--- config.mk ---
export PLATFORM = asap7
export DESIGN_NAME = clk_div_ctrl
export DESIGN_NICKNAME = d
export VERILOG_FILES = /design/src/rtl/clk_div_pkg.sv /design/src/rtl/clk_div_cnt.sv /design/src/rtl/clk_div_ctrl.sv
export SDC_FILE = /design/constraint.sdc
export NUM_CORES = 1
export LEC_CHECK = 0
export ABC_CLOCK_PERIOD_IN_PS = 240
export BUFFER_PORTS_ARGS = -buffer_cell BUFx2_ASAP7_75t_R
export CORE_ASPECT_RATIO = 0.7
export CORE_UTILIZATION = 50
export CORNER = BC
export CTS_BUF_LIST = BUFx4_ASAP7_75t_R BUFx8_ASAP7_75t_R
export CTS_CLUSTER_SIZE = 16
export DETAILED_ROUTE_END_ITERATION = 8
export PLACE_DENSITY = 0.83
export SYNTH_ARGS = -nofsm -noshare
export SYNTH_HDL_FRONTEND = slang
export SYNTH_SLANG_ARGS = --single-unit
--- constraint.sdc ---
# times in ps, capacitances in fF
create_clock -name clk_in -period 240 [get_ports clk_in]
set_clock_uncertainty 10 [all_clocks]
set_input_delay 12 -clock clk_in [delete_from_list [all_inputs] [get_ports clk_in]]
set_output_delay 12 -clock clk_in [all_outputs]
set_load 2 [all_outputs]
--- src/rtl/clk_div_pkg.sv ---
// Shared types and helpers for the run-time clock divider controller.
package clk_div_pkg;

    typedef enum logic [1:0] {
        IDLE     = 2'd0,
        RUN      = 2'd1,
        STOPPING = 2'd2
    } state_t;

    localparam int DIV_MIN = 2;

    // Last count value of the low phase for a ratio n.
    function automatic logic [31:0] half(input logic [31:0] n);
        return (n - 32'd1) >> 1;
    endfunction

endpackage

--- src/rtl/clk_div_cnt.sv ---
// Period counter: counts 0..div-1 and reports the wrap and high-phase decodes.
module clk_div_cnt
    import clk_div_pkg::*;
#(
    parameter int CNT_W = 8
) (
    input  logic             clk_in,
    input  logic             rst_n,
    input  logic             clr,
    input  logic [CNT_W-1:0] div,
    output logic [CNT_W-1:0] count,
    output logic             wrap,
    output logic             hi
);

    logic [CNT_W-1:0] count_reg;
    logic [CNT_W-1:0] half_n;

    assign half_n = CNT_W'(half(32'(div)));
    // >= keeps the counter bounded even if the ratio ever shrinks mid-period.
    assign wrap   = (count_reg >= (div - 1'b1));
    assign hi     = (count_reg > half_n);
    assign count  = count_reg;

    always_ff @(posedge clk_in or negedge rst_n) begin
        if (!rst_n) begin
            count_reg <= '0;
        end else if (clr || wrap) begin
            count_reg <= '0;
        end else begin
            count_reg <= count_reg + 1'b1;
        end
    end

endmodule

--- src/rtl/clk_div_ctrl.sv ---
// Divided clock / period strobe generator with glitch-free ratio change, start and stop.
module clk_div_ctrl
    import clk_div_pkg::*;
#(
    parameter int CNT_W   = 8,
    parameter int DEF_DIV = 5
) (
    input  logic             clk_in,
    input  logic             rst_n,
    input  logic             en,
    input  logic [CNT_W-1:0] div_in,
    input  logic             div_req,
    output logic             div_ack,
    output logic             clk_out,
    output logic             tick,
    output logic             busy
);

    state_t           state_reg, state_next;
    logic [CNT_W-1:0] div_cur_reg;
    logic [CNT_W-1:0] div_pend_reg;
    logic             pend_vld_reg;
    logic             div_ack_reg;
    logic             clk_out_reg;
    logic             tick_reg;

    logic [CNT_W-1:0] count;
    logic             wrap;
    logic             hi;
    logic             idle;
    logic             capture;
    logic             apply_pend;
    logic [CNT_W-1:0] div_clamped;

    clk_div_cnt #(
        .CNT_W (CNT_W)
    ) u_cnt (
        .clk_in (clk_in),
        .rst_n  (rst_n),
        .clr    (idle),
        .div    (div_cur_reg),
        .count  (count),
        .wrap   (wrap),
        .hi     (hi)
    );

    assign idle        = (state_reg == IDLE);
    assign div_clamped = (div_in < CNT_W'(DIV_MIN)) ? CNT_W'(DIV_MIN) : div_in;
    assign capture     = div_req && !pend_vld_reg && !div_ack_reg;
    // A change captured on the final stopping wrap lands in IDLE and is applied there.
    assign apply_pend  = pend_vld_reg && (idle || wrap);

    always_comb begin
        state_next = state_reg;
        case (state_reg)
            IDLE:     if (en) state_next = RUN;
            RUN:      if (!en) state_next = STOPPING;
            STOPPING: begin
                if (en)        state_next = RUN;
                else if (wrap) state_next = IDLE;
            end
            default:  state_next = IDLE;
        endcase
    end

    always_ff @(posedge clk_in or negedge rst_n) begin
        if (!rst_n) begin
            state_reg    <= IDLE;
            div_cur_reg  <= CNT_W'(DEF_DIV);
            div_pend_reg <= '0;
            pend_vld_reg <= 1'b0;
            div_ack_reg  <= 1'b0;
            clk_out_reg  <= 1'b0;
            tick_reg     <= 1'b0;
        end else begin
            state_reg   <= state_next;
            div_ack_reg <= (capture && idle) || apply_pend;
            clk_out_reg <= !idle && hi;
            tick_reg    <= !idle && wrap;

            if (apply_pend) begin
                div_cur_reg  <= div_pend_reg;
                pend_vld_reg <= 1'b0;
            end else if (capture && idle) begin
                div_cur_reg <= div_clamped;
            end else if (capture) begin
                div_pend_reg <= div_clamped;
                pend_vld_reg <= 1'b1;
            end
        end
    end

    assign div_ack = div_ack_reg;
    assign clk_out = clk_out_reg;
    assign tick    = tick_reg;
    assign busy    = !idle || pend_vld_reg;

endmodule

--- asap7_excerpts/config.mk ---
# From asap7/config.mk (excerpt)
# The design's config.mk overrides what is set with ?=.
export DONT_USE_CELLS          = *x1p*_ASAP7* *xp*_ASAP7*
export DONT_USE_CELLS          += SDF* ICG*
export MIN_ROUTING_LAYER       ?= M2
export MIN_CLK_ROUTING_LAYER   ?= M4
export MAX_ROUTING_LAYER       ?= M7
--- asap7_excerpts/tech.lef ---
# From asap7/lef/asap7_tech_1x_201209.lef (excerpt)
LAYER M1
  TYPE ROUTING ;
  DIRECTION VERTICAL ;
  PITCH 0.036 ;
  WIDTH 0.018 ;
END M1
LAYER M2
  TYPE ROUTING ;
  DIRECTION HORIZONTAL ;
  WIDTH 0.018 ;
  PITCH 0.045 0.036 ;
END M2
LAYER M3
  TYPE ROUTING ;
  DIRECTION VERTICAL ;
  PITCH 0.036 ;
  WIDTH 0.018 ;
END M3
LAYER M4
  TYPE ROUTING ;
  DIRECTION HORIZONTAL ;
  PITCH 0.048 ;
  WIDTH 0.024 ;
END M4
LAYER M5
  TYPE ROUTING ;
  DIRECTION VERTICAL ;
  PITCH 0.048 ;
  WIDTH 0.024 ;
END M5
LAYER M6
  TYPE ROUTING ;
  DIRECTION HORIZONTAL ;
  PITCH 0.064 ;
  WIDTH 0.032 ;
END M6
LAYER M7
  TYPE ROUTING ;
  DIRECTION VERTICAL ;
  PITCH 0.064 ;
  WIDTH 0.032 ;
  TYPE ROUTING ;
  DIRECTION VERTICAL ;
END M7
# From asap7/lef/asap7sc7p5t_28_R_1x_220121a.lef (excerpt)
SITE asap7sc7p5t
  CLASS CORE ;
  SIZE 0.054 BY 0.270 ;
END asap7sc7p5t
--- asap7_excerpts/setRC.tcl ---
# From asap7/setRC.tcl (excerpt)
# Resistance in kohm and capacitance in fF, per um of wire. Final timing uses extracted values instead.
set_layer_rc -layer M2 -resistance 4.62311E-02 -capacitance 1.84542E-01
set_layer_rc -layer M3 -resistance 3.63251E-02 -capacitance 1.53955E-01
set_layer_rc -layer M4 -resistance 2.03083E-02 -capacitance 1.89434E-01
set_layer_rc -layer M5 -resistance 1.93005E-02 -capacitance 1.71593E-01
set_layer_rc -layer M6 -resistance 1.18619E-02 -capacitance 1.76146E-01
set_layer_rc -layer M7 -resistance 1.25311E-02 -capacitance 1.47030E-01
set_wire_rc -signal -resistance 3.23151E-02 -capacitance 1.73323E-01
set_wire_rc -clock -resistance 5.13971E-02 -capacitance 1.44549E-01
--- asap7_excerpts/cells.lib ---
/* Parts of the Liberty data used for synthesis and timing (excerpt, values as in the source).
   Cells: for some kinds of gate, the type with the most total area after synthesis of the first
   run. Some cells of the worst setup path after synthesis of the first run are included. Delay
   tables are given for some arcs of that path. The other tables are samples, cut to their first
   index points. All files have the units and conditions of the first. Other cells, attributes and
   tables are omitted. */
/* asap7/lib/NLDM/asap7sc7p5t_AO_RVT_FF_nldm_211120.lib.gz */
library (asap7sc7p5t_AO_RVT_FF_nldm_211120) {
  delay_model : table_lookup;
  capacitive_load_unit (1,ff);
  leakage_power_unit : "1pW";
  time_unit : "1ps";
  voltage_unit : "1V";
  nom_temperature : 0;
  nom_voltage : 0.77;
  operating_conditions (PVT_0P77V_0C) {
    process : 1;
    temperature : 0;
    voltage : 0.77;
  }
  cell (AO21x1_ASAP7_75t_R) {
    area : 0.08748;
    leakage_power () {
      value : 82.0151;
    }
    pin (Y) {
      direction : output;
      function : "(A1 * A2) + (B)";
      max_capacitance : 46.08;
    }
    pin (A1) {
      direction : input;
      capacitance : 0.620008;
    }
    pin (A2) {
      direction : input;
      capacitance : 0.634173;
    }
    pin (B) {
      direction : input;
      capacitance : 0.634463;
    }
  }
}
/* asap7/lib/NLDM/asap7sc7p5t_SIMPLE_RVT_FF_nldm_211120.lib.gz */
library (asap7sc7p5t_SIMPLE_RVT_FF_nldm_250407) {
  lu_table_template (delay_template_7x7) {
    variable_1 : input_net_transition;
    variable_2 : total_output_net_capacitance;
  }
  cell (AND2x2_ASAP7_75t_R) {
    area : 0.08748;
    cell_leakage_power : 91.3895;
    leakage_power () {
      value : 91.3895;
    }
    pin (Y) {
      direction : output;
      function : "(A * B)";
      max_capacitance : 92.16;
      timing () {
        related_pin : "A";
        timing_sense : positive_unate;
        timing_type : combinational;
        cell_fall (delay_template_7x7) {
          index_1 ("5, 10, 20, 40, 80, 160, 320");
          index_2 ("1.44, 2.88, 5.76, 11.52, 23.04, 46.08, 92.16");
          values ( \
            "14.7889, 17.0451, 20.8803, 27.86, 41.3652, 68.1907, 121.715", \
            "16.4898, 18.7461, 22.5859, 29.5735, 43.0813, 69.8785, 123.438", \
            "19.8157, 22.0731, 25.917, 32.9184, 46.4411, 73.2667, 126.787", \
            "25.0816, 27.4386, 31.3662, 38.4146, 51.9648, 78.7589, 132.277", \
            "32.54, 35.0937, 39.1746, 46.3279, 59.9448, 86.7175, 140.217", \
            "43.3031, 46.1448, 50.5439, 57.8752, 71.442, 98.2539, 151.8", \
            "59.4116, 62.6412, 67.507, 75.2738, 89.032, 115.719, 169.205" \
          );
        }
      }
    }
    pin (A) {
      direction : input;
      capacitance : 0.565527;
    }
    pin (B) {
      direction : input;
      capacitance : 0.577011;
    }
  }
  cell (NAND2x1_ASAP7_75t_R) {
    area : 0.08748;
    cell_leakage_power : 73.0228;
    leakage_power () {
      value : 73.0228;
    }
    pin (Y) {
      direction : output;
      function : "(!A) + (!B)";
      max_capacitance : 46.08;
    }
    pin (A) {
      direction : input;
      capacitance : 1.07898;
    }
    pin (B) {
      direction : input;
      capacitance : 1.08055;
    }
  }
}
/* asap7/lib/NLDM/asap7sc7p5t_SEQ_RVT_FF_nldm_220123.lib */
library (asap7sc7p5t_SEQ_RVT_FF_nldm_220123) {
  lu_table_template (delay_template_7x7) {
    variable_1 : input_net_transition;
    variable_2 : total_output_net_capacitance;
  }
  power_lut_template (passive_power_template_7x1) {
    variable_1 : input_transition_time;
  }
  cell (DFFASRHQNx1_ASAP7_75t_R) {
    area : 0.37908;
    leakage_power () {
      value : 190.671;
    }
    pin (QN) {
      direction : output;
      function : "IQN";
      max_capacitance : 46.08;
      timing () {
        related_pin : "CLK";
        timing_sense : non_unate;
        timing_type : rising_edge;
        cell_rise (delay_template_7x7) {
          index_1 ("5, 10, 20, 40, 80, 160, 320");
          index_2 ("0.72, 1.44, 2.88, 5.76, 11.52, 23.04, 46.08");
          values ( \
            "36.9439, 40.4758, 46.3054, 55.9834, 72.4464, 103.23, 163.707", \
            "38.459, 42.001, 47.8334, 57.5094, 74.0094, 104.727, 165.441", \
            "41.1668, 44.7092, 50.5411, 60.2201, 76.7139, 107.432, 168.159", \
            "45.1073, 48.6359, 54.4694, 64.1477, 80.6348, 111.372, 172.001", \
            "50.24, 53.786, 59.6159, 69.2883, 85.7843, 116.456, 177.253", \
            "56.9003, 60.432, 66.263, 75.9417, 92.3965, 123.158, 183.723", \
            "64.9872, 68.507, 74.3301, 83.9773, 100.474, 131.281, 191.669" \
          );
        }
      }
    }
    pin (CLK) {
      direction : input;
      capacitance : 0.503152;
      internal_power () {
        when : "(!D * !RESETN * !SETN * !QN)";
        rise_power (passive_power_template_7x1) {
          index_1 ("5, 10");
          values ( \
            "0.3345, 0.32966" \
          );
        }
      }
    }
    pin (D) {
      direction : input;
      capacitance : 0.623429;
    }
    pin (RESETN) {
      direction : input;
      capacitance : 0.802909;
    }
    pin (SETN) {
      direction : input;
      capacitance : 1.16446;
    }
    ff (IQN,IQNN) {
      clear : "!SETN";
      clocked_on : "CLK";
      next_state : "!D";
      preset : "!RESETN";
    }
  }
}
### Word level (Yosys, flattened, before mapping)

Index checks and enable logic that the tools add are counted.

* register bits: 30
* output and inout bits: 4
* logic and storage cells: 52

* add/subtract/negate cells: 3
* $lt $le $gt $ge: 3
* equality and inequality tests: 6
* muxes and demuxes: 12
* bitwise gates (word level): 2
* reduce and logical (&&, ||, !) cells: 18

Operator list (number)
* 8-bit two-way mux: 4
* 8-bit by 1-bit subtractor with 9-bit output, second input constant: 1
* 8-bit by 1-bit adder with 8-bit output, second input constant: 1
* 8-bit greater-or-equal comparator: 1
* 8-bit greater-than comparator: 1
* 8-bit by 2-bit < comparator with 1-bit output, second input constant: 1
* 2-bit two-way mux: 4
* 8-bit by 1-bit subtractor with 8-bit output, second input constant: 1
* 1-bit logical AND: 6
* 2-bit inequality test, second input constant: 3
* 2-bit case mux with 3 select lines: 1
* 3-bit AND reduction: 2
* 2-bit nonzero test: 2
* 1-bit logical NOT: 3
* 1-bit logical OR: 3
* 1-bit two-way mux: 3
* 3-bit by 2-bit inequality test with 1-bit output, second input constant: 1
* 2-bit by 1-bit equality test with 1-bit output, second input constant: 1
* 2-bit equality test, second input constant: 1
* 2-bit logical NOT: 1
* 1-bit inverter: 2
* 2-bit AND reduction: 1

### Depth between registers and ports, before layout

Gate-level depths: netlist of the first run.

* depth in word-level cells: 6
* gate-level depth with buffers: 9
* mapped depth without buffers: 8

### Cells and area by module

Synthesis of the first run repeated with hierarchy kept, for this count alone.

* cells, all modules: 244
* area, all modules: 32.076 sq um

Modules (own cells, without submodules)
* clk_div_cnt: times used 1, cells each 141, area each 16.884 sq um, sequential area each 3.033 sq um
* clk_div_ctrl: times used 1, cells each 103, area each 15.192 sq um, sequential area each 8.340 sq um

### Worst setup path after synthesis of the first run

OpenSTA, ideal clock, no wires.

* path type: flip-flop to flip-flop
* from: reg div_cur_reg[2]
* to: reg u_cnt.count_reg[6] (netlist: u_cnt.count[6])
* library setup time: 14.8 ps
* arrival: 247.8 ps
* path slack: -32.6 ps
* cell stages (with the launch flop): 9
* buffers on the path: 1
* cells stage by stage: DFFASRHQNx1 > AND4x2 > AND3x1 > AND2x2 > XNOR2x2 > AND2x2 > AOI21x1 > BUFx6f > AND3x2

* cells in the longest elaborated chain, start to end: 4

Ends and longest elaborated chain
* start: declaration: line clk_div_ctrl.sv:20 `logic [CNT_W-1:0] div_cur_reg;`
* start signal: assignment: line clk_div_ctrl.sv:69 `div_cur_reg <= CNT_W'(DEF_DIV);`
* start signal: assignment: line clk_div_ctrl.sv:82 `div_cur_reg <= div_pend_reg;`
* start signal: assignment: line clk_div_ctrl.sv:85 `div_cur_reg <= div_clamped;`
* 8-bit by 1-bit subtractor with 8-bit output: line clk_div_cnt.sv:21 `assign wrap = (count_reg >= (div - 1'b1));`
* 8-bit greater-or-equal comparator: line clk_div_cnt.sv:21
* 1-bit logical OR: line clk_div_cnt.sv:28 `end else if (clr || wrap) begin`
* 8-bit two-way mux: line clk_div_cnt.sv:28
* end signal: assignment: line clk_div_cnt.sv:31 `count_reg <= count_reg + 1'b1;`
* end: declaration: line clk_div_cnt.sv:16 `logic [CNT_W-1:0] count_reg;`

Every way passes these cells.
A chain may end at the register's enable or synchronous reset.

### Worst setup path after layout of the first run

* from: reg div_cur_reg[0]
* to: reg u_cnt.count_reg[4] (netlist: u_cnt.count[4])

The elaborated chain is that of the path after synthesis.

### Cells and area after synthesis of the first run, for the excerpt's cell types

Instances and area
* DFFASRHQNx1: number 30, area of all instances 11.372 sq um
* AND2x2: number 20, area of all instances 1.750 sq um
* AO21x1: number 18, area of all instances 1.575 sq um
* NAND2x1: number 16, area of all instances 1.400 sq um
* other types (30): number 138, area of all instances 14.274 sq um
* total: number 222, area of all instances 30.370 sq um

### Worst setup path after synthesis of the first run, arc by arc

OpenSTA, ideal clock, no wires.

* path type: flip-flop to flip-flop
* clock arrival at the launching flip-flop: 0.0 ps

Arcs
* DFFASRHQNx1: timing arc CLK to QN, edge in and out rise to rise, input slew 0.0 ps, fanout 6, load 3.95 fF, arc delay 48.4 ps
* AND4x2: timing arc B to Y, edge in and out rise to rise, input slew 33.5 ps, fanout 7, load 6.05 fF, arc delay 39.7 ps
* AND3x1: timing arc C to Y, edge in and out rise to rise, input slew 26.3 ps, fanout 4, load 3.30 fF, arc delay 27.8 ps
* AND2x2: timing arc B to Y, edge in and out rise to rise, input slew 24.0 ps, fanout 3, load 2.62 fF, arc delay 21.4 ps
* XNOR2x2: timing arc A to Y, edge in and out rise to fall, input slew 12.2 ps, fanout 1, load 0.55 fF, arc delay 24.8 ps
* AND2x2: timing arc A to Y, edge in and out fall to fall, input slew 6.4 ps, fanout 6, load 4.71 fF, arc delay 20.0 ps
* AOI21x1: timing arc A2 to Y, edge in and out fall to rise, input slew 15.0 ps, fanout 7, load 6.47 fF, arc delay 24.7 ps
* BUFx6f: timing arc A to Y, edge in and out rise to rise, input slew 42.5 ps, fanout 10, load 6.26 fF, arc delay 21.1 ps
* AND3x2: timing arc C to Y, edge in and out rise to rise, input slew 10.7 ps, fanout 1, load 0.62 fF, arc delay 20.0 ps

* arrival: 247.8 ps
* required time: 215.2 ps
* path slack: -32.6 ps

==> results.cfg, run 1 <==
[global_route]
grt_pass1_vias = 2192
use_m3 = 0.162
grt-ovfl-total = 0
use_m4 = 0.0267
top_usage_layer = M2
grt_use_total = 0.0823
grt_pass1_wl_um = 987
m2_usage = 0.197
grt_max_degree = 29

[power]
peakVddDrop_uv = 16800
p_seq_frac = 0.264
power_density_nw_per_um2 = 30700
p_leak_nw = 22.4
p_int_mw = 0.748
p_sw_mw = 0.455
power.clock.fraction = 0.122
p_comb_frac = 0.613
switching_share = 0.378

[die]
dieArea_um2 = 96.4
rows = 23
io_pins = 16
dieWidth_um = 11.3
coreArea_um2 = 57.7
start_util = 0.527
die_y_um = 8.52

[routing]
wire_per_inst_um = 1.67
drt_iter0_markers = 72
firstDrtPassIters = 4
vias = 2392
drt-total-wl_um = 605
ant_nets = 0
drc_errors = 0
viasPerCell = 6.59

[finish]
syn_to_final_growth_pct = 28.9
nNetsFinal = 328
final_core_util = 0.679
diodes = 0
layout-drive-gt1-share = 0.486

[sta]
fin_crit_sh = 1.06
setup_slack_ps = -15.2
setup_viol = 19
fin_crit_ps = 255
max_freq_mhz = 3920
max-slew-margin-rel = 0.710
hold_viol = 0
rsz0062_at_grt = yes
tightestPinTransition_ps = 92.8
drv_slew = 0

[setup_path]
path_class = reg -> reg
slowest_stage = DFFASRHQNx1
path_buf_inv = 1
ff2ff_path_depth = 8
cp-end-kind = register
rr_startpoint = div_cur_reg[0]$_DFFE_PN1P_
critPathMaxStageDelay_ps = 54
cp_cell_sequence = AND4x2, AND3x4, AND2x4, XNOR2x2, AND2x4, AOI21x1, BUFx6f, AND3x2
critPathRequiredTime_ps = 257
crit_arrival_ps = 272
rr_endpoint = u_cnt.count[4]$_DFF_PN0_
crit_path_start_kind = register
cpMostUsedCell = AND2x4
critPathMaxFanout = 8
cp_top_family = simple AND/OR/NAND/NOR gates
ff2ff_setup_slack_ps = -15

[logic_synthesis]
syn_area_um2 = 30.4
yosysWarningCount = 1
ys_seq_area_frac = 0.374
synth_cells = 222
ys_ff_latch = 30
ys_types = 34
avgSynthCellArea_um2 = 0.137

[job]
max-cap-violations = 0

[cts]
worstSkewPairLatency_ps = 41
cts_buffers = 5
cts-root-buf = BUFx4
cts_tree = built
clk_pin_slew_ps = 15
cts_buffer_depth = 2
cts.sinks = 30
htreeDepth = 2
postCtsSetupBuffers = 0

[outcome]
status = complete, but fails checks
violations = setup timing

[place]
hpwl_um = 445
port_buffers = 15
gp_congestion = 0.557
pre_cts_ws_ps = -10.8

[worst_hold_path]
holdCritPathClass = in -> async
==> kinds of logic (layout without fill, tap and decap cells) <==
group,Yosys count,after routing,synth area share
AND/OR/NAND/NOR,79,79,0.241
XOR/XNOR,11,11,0.0581
buffers and inverters,38,104,0.0744
flip-flops,30,30,0.374
other,1,30,0.00144
AO/OA/AOI/OAI,59,59,0.233
adder cells (fa/ha/maj),4,4,0.0173
==> metrics by stage <==
stage | instance area [um2] | total power, mW | hold slack, ps | instances | setup TNS (ps)
2_1_floorplan | 31.9 | 0.883 | -23.8 | 251 | -222
6_report | 39.1 | 1.20 | 0.644 | 363 | -169
3_3_place_gp | 36.2 | 1.02 | 9.64 | 329 | -41.9
5_1_grt | 39.1 | 1.24 | 0.490 | 363 | -267
3_5_place_dp | 36.2 | 1.03 | 10.2 | 329 | -98.0
4_1_cts | 39.0 | 1.20 | 0.153 | 362 | -122
==> per-layer routing <==
layer	vias to the layer above	share of wire	routed length, um
M1	922	-	-
M2	1279	0.37	224
M5	0	0.018	11
M4	14	0.14	83
M7	-	0	0
M6	0	0	0
M3	177	0.47	285
==> cells in the final DEF (no fill, tap or decap), drive strengths merged, types with 2 or more instances in the layout <==
cell type / n
NOR2: 10
MAJ: 4
TIEHI: 30
AOI21: 4
DFFASRHQN: 30
OR3: 13
AO32: 7
AND4: 3
BUF: 82
OA211: 7
AND3: 6
OR4: 2
OA21: 7
AO221: 3
AOI221: 6
XOR2: 4
INV: 22
AO21: 18
NAND2: 16
OR2: 8
AND2: 20
XNOR2: 7
OAI21: 4
==> how the worst max path moves through the flow <==
stage	startpoint	end	slack, ps	cells after the start
final	div_cur_reg[0]$_DFFE_PN1P_	u_cnt.count[4]$_DFF_PN0_	-15	8
after global placement	div_cur_reg[0]$_DFFE_PN1P_	div_cur_reg[1]$_DFFE_PN0P_	-8	9
after detailed placement	div_cur_reg[0]$_DFFE_PN1P_	div_cur_reg[1]$_DFFE_PN0P_	-11	9
after floorplan	div_cur_reg[2]$_DFFE_PN1P_	u_cnt.count[6]$_DFF_PN0_	-25	8
after global routing	div_cur_reg[0]$_DFFE_PN1P_	u_cnt.count[6]$_DFF_PN0_	-19	8
after CTS	div_cur_reg[0]$_DFFE_PN1P_	u_cnt.count[6]$_DFF_PN0_	-13	8
==> Yosys cell counts <==
library cell  count  area, um2
OA22x2            1      0.146
AND2x2           20       1.75
MAJx2             4      0.525
OR4x1             2      0.204
XNOR2x2           7       1.12
AO21x1           18       1.57
OR2x4             1      0.117
NOR2x1           10      0.875
XOR2x2            4      0.642
AND4x2            1      0.117
OAI21x1           4      0.467
NAND2x1          16       1.40
OR3x4             1      0.131
AOI211x1          1      0.175
AND3x2            3      0.306
OA221x2           1      0.233
OR3x1            11      0.962
AND5x2            1      0.292
OR3x2             1      0.102
DFFASRHQNx1      30       11.4
BUFx3             2      0.175
AO221x1           3      0.437
AOI221x1          6       1.22
AO32x1            7      0.816
OR2x2             7      0.612
OA211x2           7      0.816
TIEHIx1           1     0.0437
BUFx2            14       1.02
AND3x1            3      0.262
AOI21x1           4      0.467
AND4x1            2      0.204
BUFx6f            1      0.146
OA21x2            7      0.714
INVx1            21      0.919
==> power by group through the flow <==
| stage | Combinational (mW) | Sequential, mW | Clock [mW] |
|---|---|---|---|
| global route | 0.764 | 0.323 | 0.154 |
| finish | 0.738 | 0.318 | 0.147 |
| global placement | 0.701 | 0.320 | 0 |
| detailed placement | 0.710 | 0.321 | 0 |
| floorplan | 0.583 | 0.300 | 0 |
| CTS | 0.731 | 0.318 | 0.148 |
==> tightest hold or removal path, delay by kind of cell <==
family                 cells  cell delay (ps)
buffers and inverters      5               60
==> layout make-up <==
class / count / area (um2)
inverters: 21 / 0.948
repair buffers: 75 / 6.28
clock buffers: 7 / 0.787
multi-input cells: 153 / 17.0
well taps: 46 / 1.34
flip-flops and latches: 30 / 11.4
clock inverters: 1 / 0.0583
fillers: 272 / 18.5
tie cells: 30 / 1.31
==> repair_timing <==
item	in CTS	in global routing
pin swaps	9	2
gates resized for setup	4	2
endpoints found under the hold margin	47	1
setup endpoints to repair	19	20
hold buffers	25	1
Power figures use the tool's default switching activity.
==> inputs of run 2 (changes only) <==
--- a/config.mk
+++ b/config.mk
@@ -5,15 +5,15 @@
 export SDC_FILE = /design/constraint.sdc
 export NUM_CORES = 1
 export LEC_CHECK = 0
-export ABC_CLOCK_PERIOD_IN_PS = 240
+export ABC_CLOCK_PERIOD_IN_PS = 250
 export BUFFER_PORTS_ARGS = -buffer_cell BUFx2_ASAP7_75t_R
-export CORE_ASPECT_RATIO = 0.7
+export CORE_ASPECT_RATIO = 1.75
 export CORE_UTILIZATION = 50
 export CORNER = BC
 export CTS_BUF_LIST = BUFx4_ASAP7_75t_R BUFx8_ASAP7_75t_R
 export CTS_CLUSTER_SIZE = 16
 export DETAILED_ROUTE_END_ITERATION = 8
-export PLACE_DENSITY = 0.83
+export PLACE_DENSITY = 0.8
 export SYNTH_ARGS = -nofsm -noshare
 export SYNTH_HDL_FRONTEND = slang
 export SYNTH_SLANG_ARGS = --single-unit
==> constraint.sdc (replaced) <==
# times in ps, capacitances in fF
create_clock -name clk_in -period 250 [get_ports clk_in]
set_clock_uncertainty 10 [all_clocks]
set_input_delay 12.5 -clock clk_in [delete_from_list [all_inputs] [get_ports clk_in]]
set_output_delay 12.5 -clock clk_in [all_outputs]
set_load 2 [all_outputs]
==> run 2 against run 1 <==
Flip-flop and latch count unchanged; register-to-register slack improved by 12 ps; the run still ends with setup timing unresolved; die area increased by 0.74%; total power decreased by 6.6%; sequential share of layout area decreased by 0.054 points; via count decreased by 2.9%; non-clock buffer count decreased by 7; sequential power decreased by 3%; largest power group unchanged; fmax increased by 0.92%.
==> results.cfg, run 2 (synthesized netlist as in run 1, its figures left out) <==
[outcome]
status = complete, but fails checks
violations = setup timing

[finish]
syn_to_final_growth_pct = 29.1
multi_input_area_um2 = 17.0
final_common_cell = BUFx2
fin_area_um2 = 39.2
layout-drive-gt1-share = 0.461
diodes = 0
nNetsFinal = 321
final_cell_mix = 38 x BUFx2, 30 x DFFASRHQNx1, 30 x TIEHIx1, 26 x BUFx3, 21 x INVx1
regArea_um2 = 11.4
num-fill-cells = 278

[power]
peakVddDrop_uv = 11500
p_comb_frac = 0.600
switching_share = 0.379
power_density_nw_per_um2 = 28600
p_seq_frac = 0.275
p_sw_mw = 0.425
p_int_mw = 0.698
power.clock.fraction = 0.125
p_leak_nw = 21.5

[setup_path]
crit_path_start_kind = register
ff2ff_setup_slack_ps = -3
rr_endpoint = div_cur_reg[0]$_DFFE_PN1P_
critPathMaxStageDelay_ps = 52
slowest_stage = DFFASRHQNx1
cp_cell_sequence = AND4x2, AND5x2, AOI21x1, OA211x2, OR2x2, AOI21x1, BUFx6f, OA211x2
ff2ff_path_depth = 8
path_class = reg -> reg
cp-end-kind = register
critPathMaxFanout = 10
critPathRequiredTime_ps = 267
rr_startpoint = div_cur_reg[2]$_DFFE_PN1P_
crit_arrival_ps = 270

[sta]
drv_slew = 0
tightestPinTransition_ps = 93.0
fin_crit_ps = 253
hold_viol = 0
max_freq_mhz = 3950
max-slew-margin-rel = 0.709
setup_viol = 3
rsz0062_at_grt = yes
setup_slack_ps = -2.85
fin_crit_sh = 1.01

[global_route]
grt_max_degree = 29
grt-ovfl-total = 0
grt_pass1_vias = 2264
grt_use_total = 0.0854
grt_pass1_wl_um = 1020

[place]
dpl_cell_area_um2 = 36.4
hpwl_um = 452
port_buffers = 15
pre_cts_ws_ps = 0.415
gp_congestion = 0.560

[cts]
cts.sinks = 30
worstSkewPairLatency_ps = 41
clk_pin_slew_ps = 16
cts_buffer_depth = 2
cts_tree = built
htreeDepth = 2
cts-root-buf = BUFx4
cts_buffers = 5

[routing]
wire_per_inst_um = 1.59
ant_nets = 0
viasPerCell = 6.05
drt_iter0_markers = 58
drc_errors = 0
firstDrtPassIters = 3
vias = 2323
drt-total-wl_um = 610

[die]
die_y_um = 12.3
start_util = 0.521
io_pins = 16
dieWidth_um = 7.89
dieArea_um2 = 97.1
coreArea_um2 = 58.3
rows = 37

[worst_hold_path]
holdCritPathClass = in -> async

[job]
max-cap-violations = 0
==> run 2: layer usage <==
layer	global-route usage	wire, um	part of all wire
M2	0.143	165	0.27
M3	0.209	372	0.61
M4	0.0187	43	0.070
M5	0.0372	29	0.048
M6	0	0	0
M7	0	0	0
==> run 2: worst max-delay path, delay by kind of cell (launching register included) <==
kind                   cells  cell delay [ps]
and+or+nand+nor            3               82
AOI/OAI and AO/OA          4               73
DFF                        1               52
buffers and inverters      1               19
==> run 2: worst max path at each step <==
stage	start	to	cells after the start
floorplan	div_cur_reg[2]$_DFFE_PN1P_	u_cnt.count[6]$_DFF_PN0_	8
global placement	div_cur_reg[0]$_DFFE_PN1P_	state_reg[1]$_DFFE_PN0P_	8
global route	div_cur_reg[2]$_DFFE_PN1P_	div_cur_reg[0]$_DFFE_PN1P_	8
detailed placement	div_cur_reg[0]$_DFFE_PN1P_	div_cur_reg[0]$_DFFE_PN1P_	9
CTS	div_cur_reg[2]$_DFFE_PN1P_	div_cur_reg[0]$_DFFE_PN1P_	8
finish	div_cur_reg[2]$_DFFE_PN1P_	div_cur_reg[0]$_DFFE_PN1P_	8
==> run 2: area by class of cell <==
cell class	count	share of cell area
multi-input combinational	153	0.433
inverter	21	0.0234
clock buffer	7	0.0201
sequential	30	0.290
timing repair buffer	68	0.143
tap	74	0.0550
clock inverter	1	0.00149
tie	30	0.0335
==> run 2: repair_timing <==
item                                    4_1_cts  5_1_grt
endpoints found under the setup margin        8       16
hold buffers                                 23        0
setup buffers                                 0        2
pin swaps                                     4        2
resized for setup                             0        2
hold endpoints to repair                     46        0
==> run 2: through the flow <==
stage | power [mW] | TNS (ps) | instances | util | hold slack [ps]
floorplan | 0.845 | -107 | 251 | - | -23.3
global placement | 0.962 | 0 | 351 | 0.625 | 10.9
detailed placement | 0.970 | 0 | 351 | 0.625 | 10.9
CTS | 1.12 | -1.53 | 382 | 0.668 | 0.607
global route | 1.16 | -75.2 | 384 | 0.673 | 0.448
finish | 1.12 | -4.82 | 384 | 0.673 | 0.698
==> run 2: power by group through the flow <==
stage	clock network (mW)	registers [mW]	logic (mW)
floorplan	0	0.288	0.557
global placement	0	0.312	0.650
detailed placement	0	0.314	0.656
CTS	0.141	0.310	0.666
global route	0.147	0.313	0.701
finish	0.140	0.309	0.674
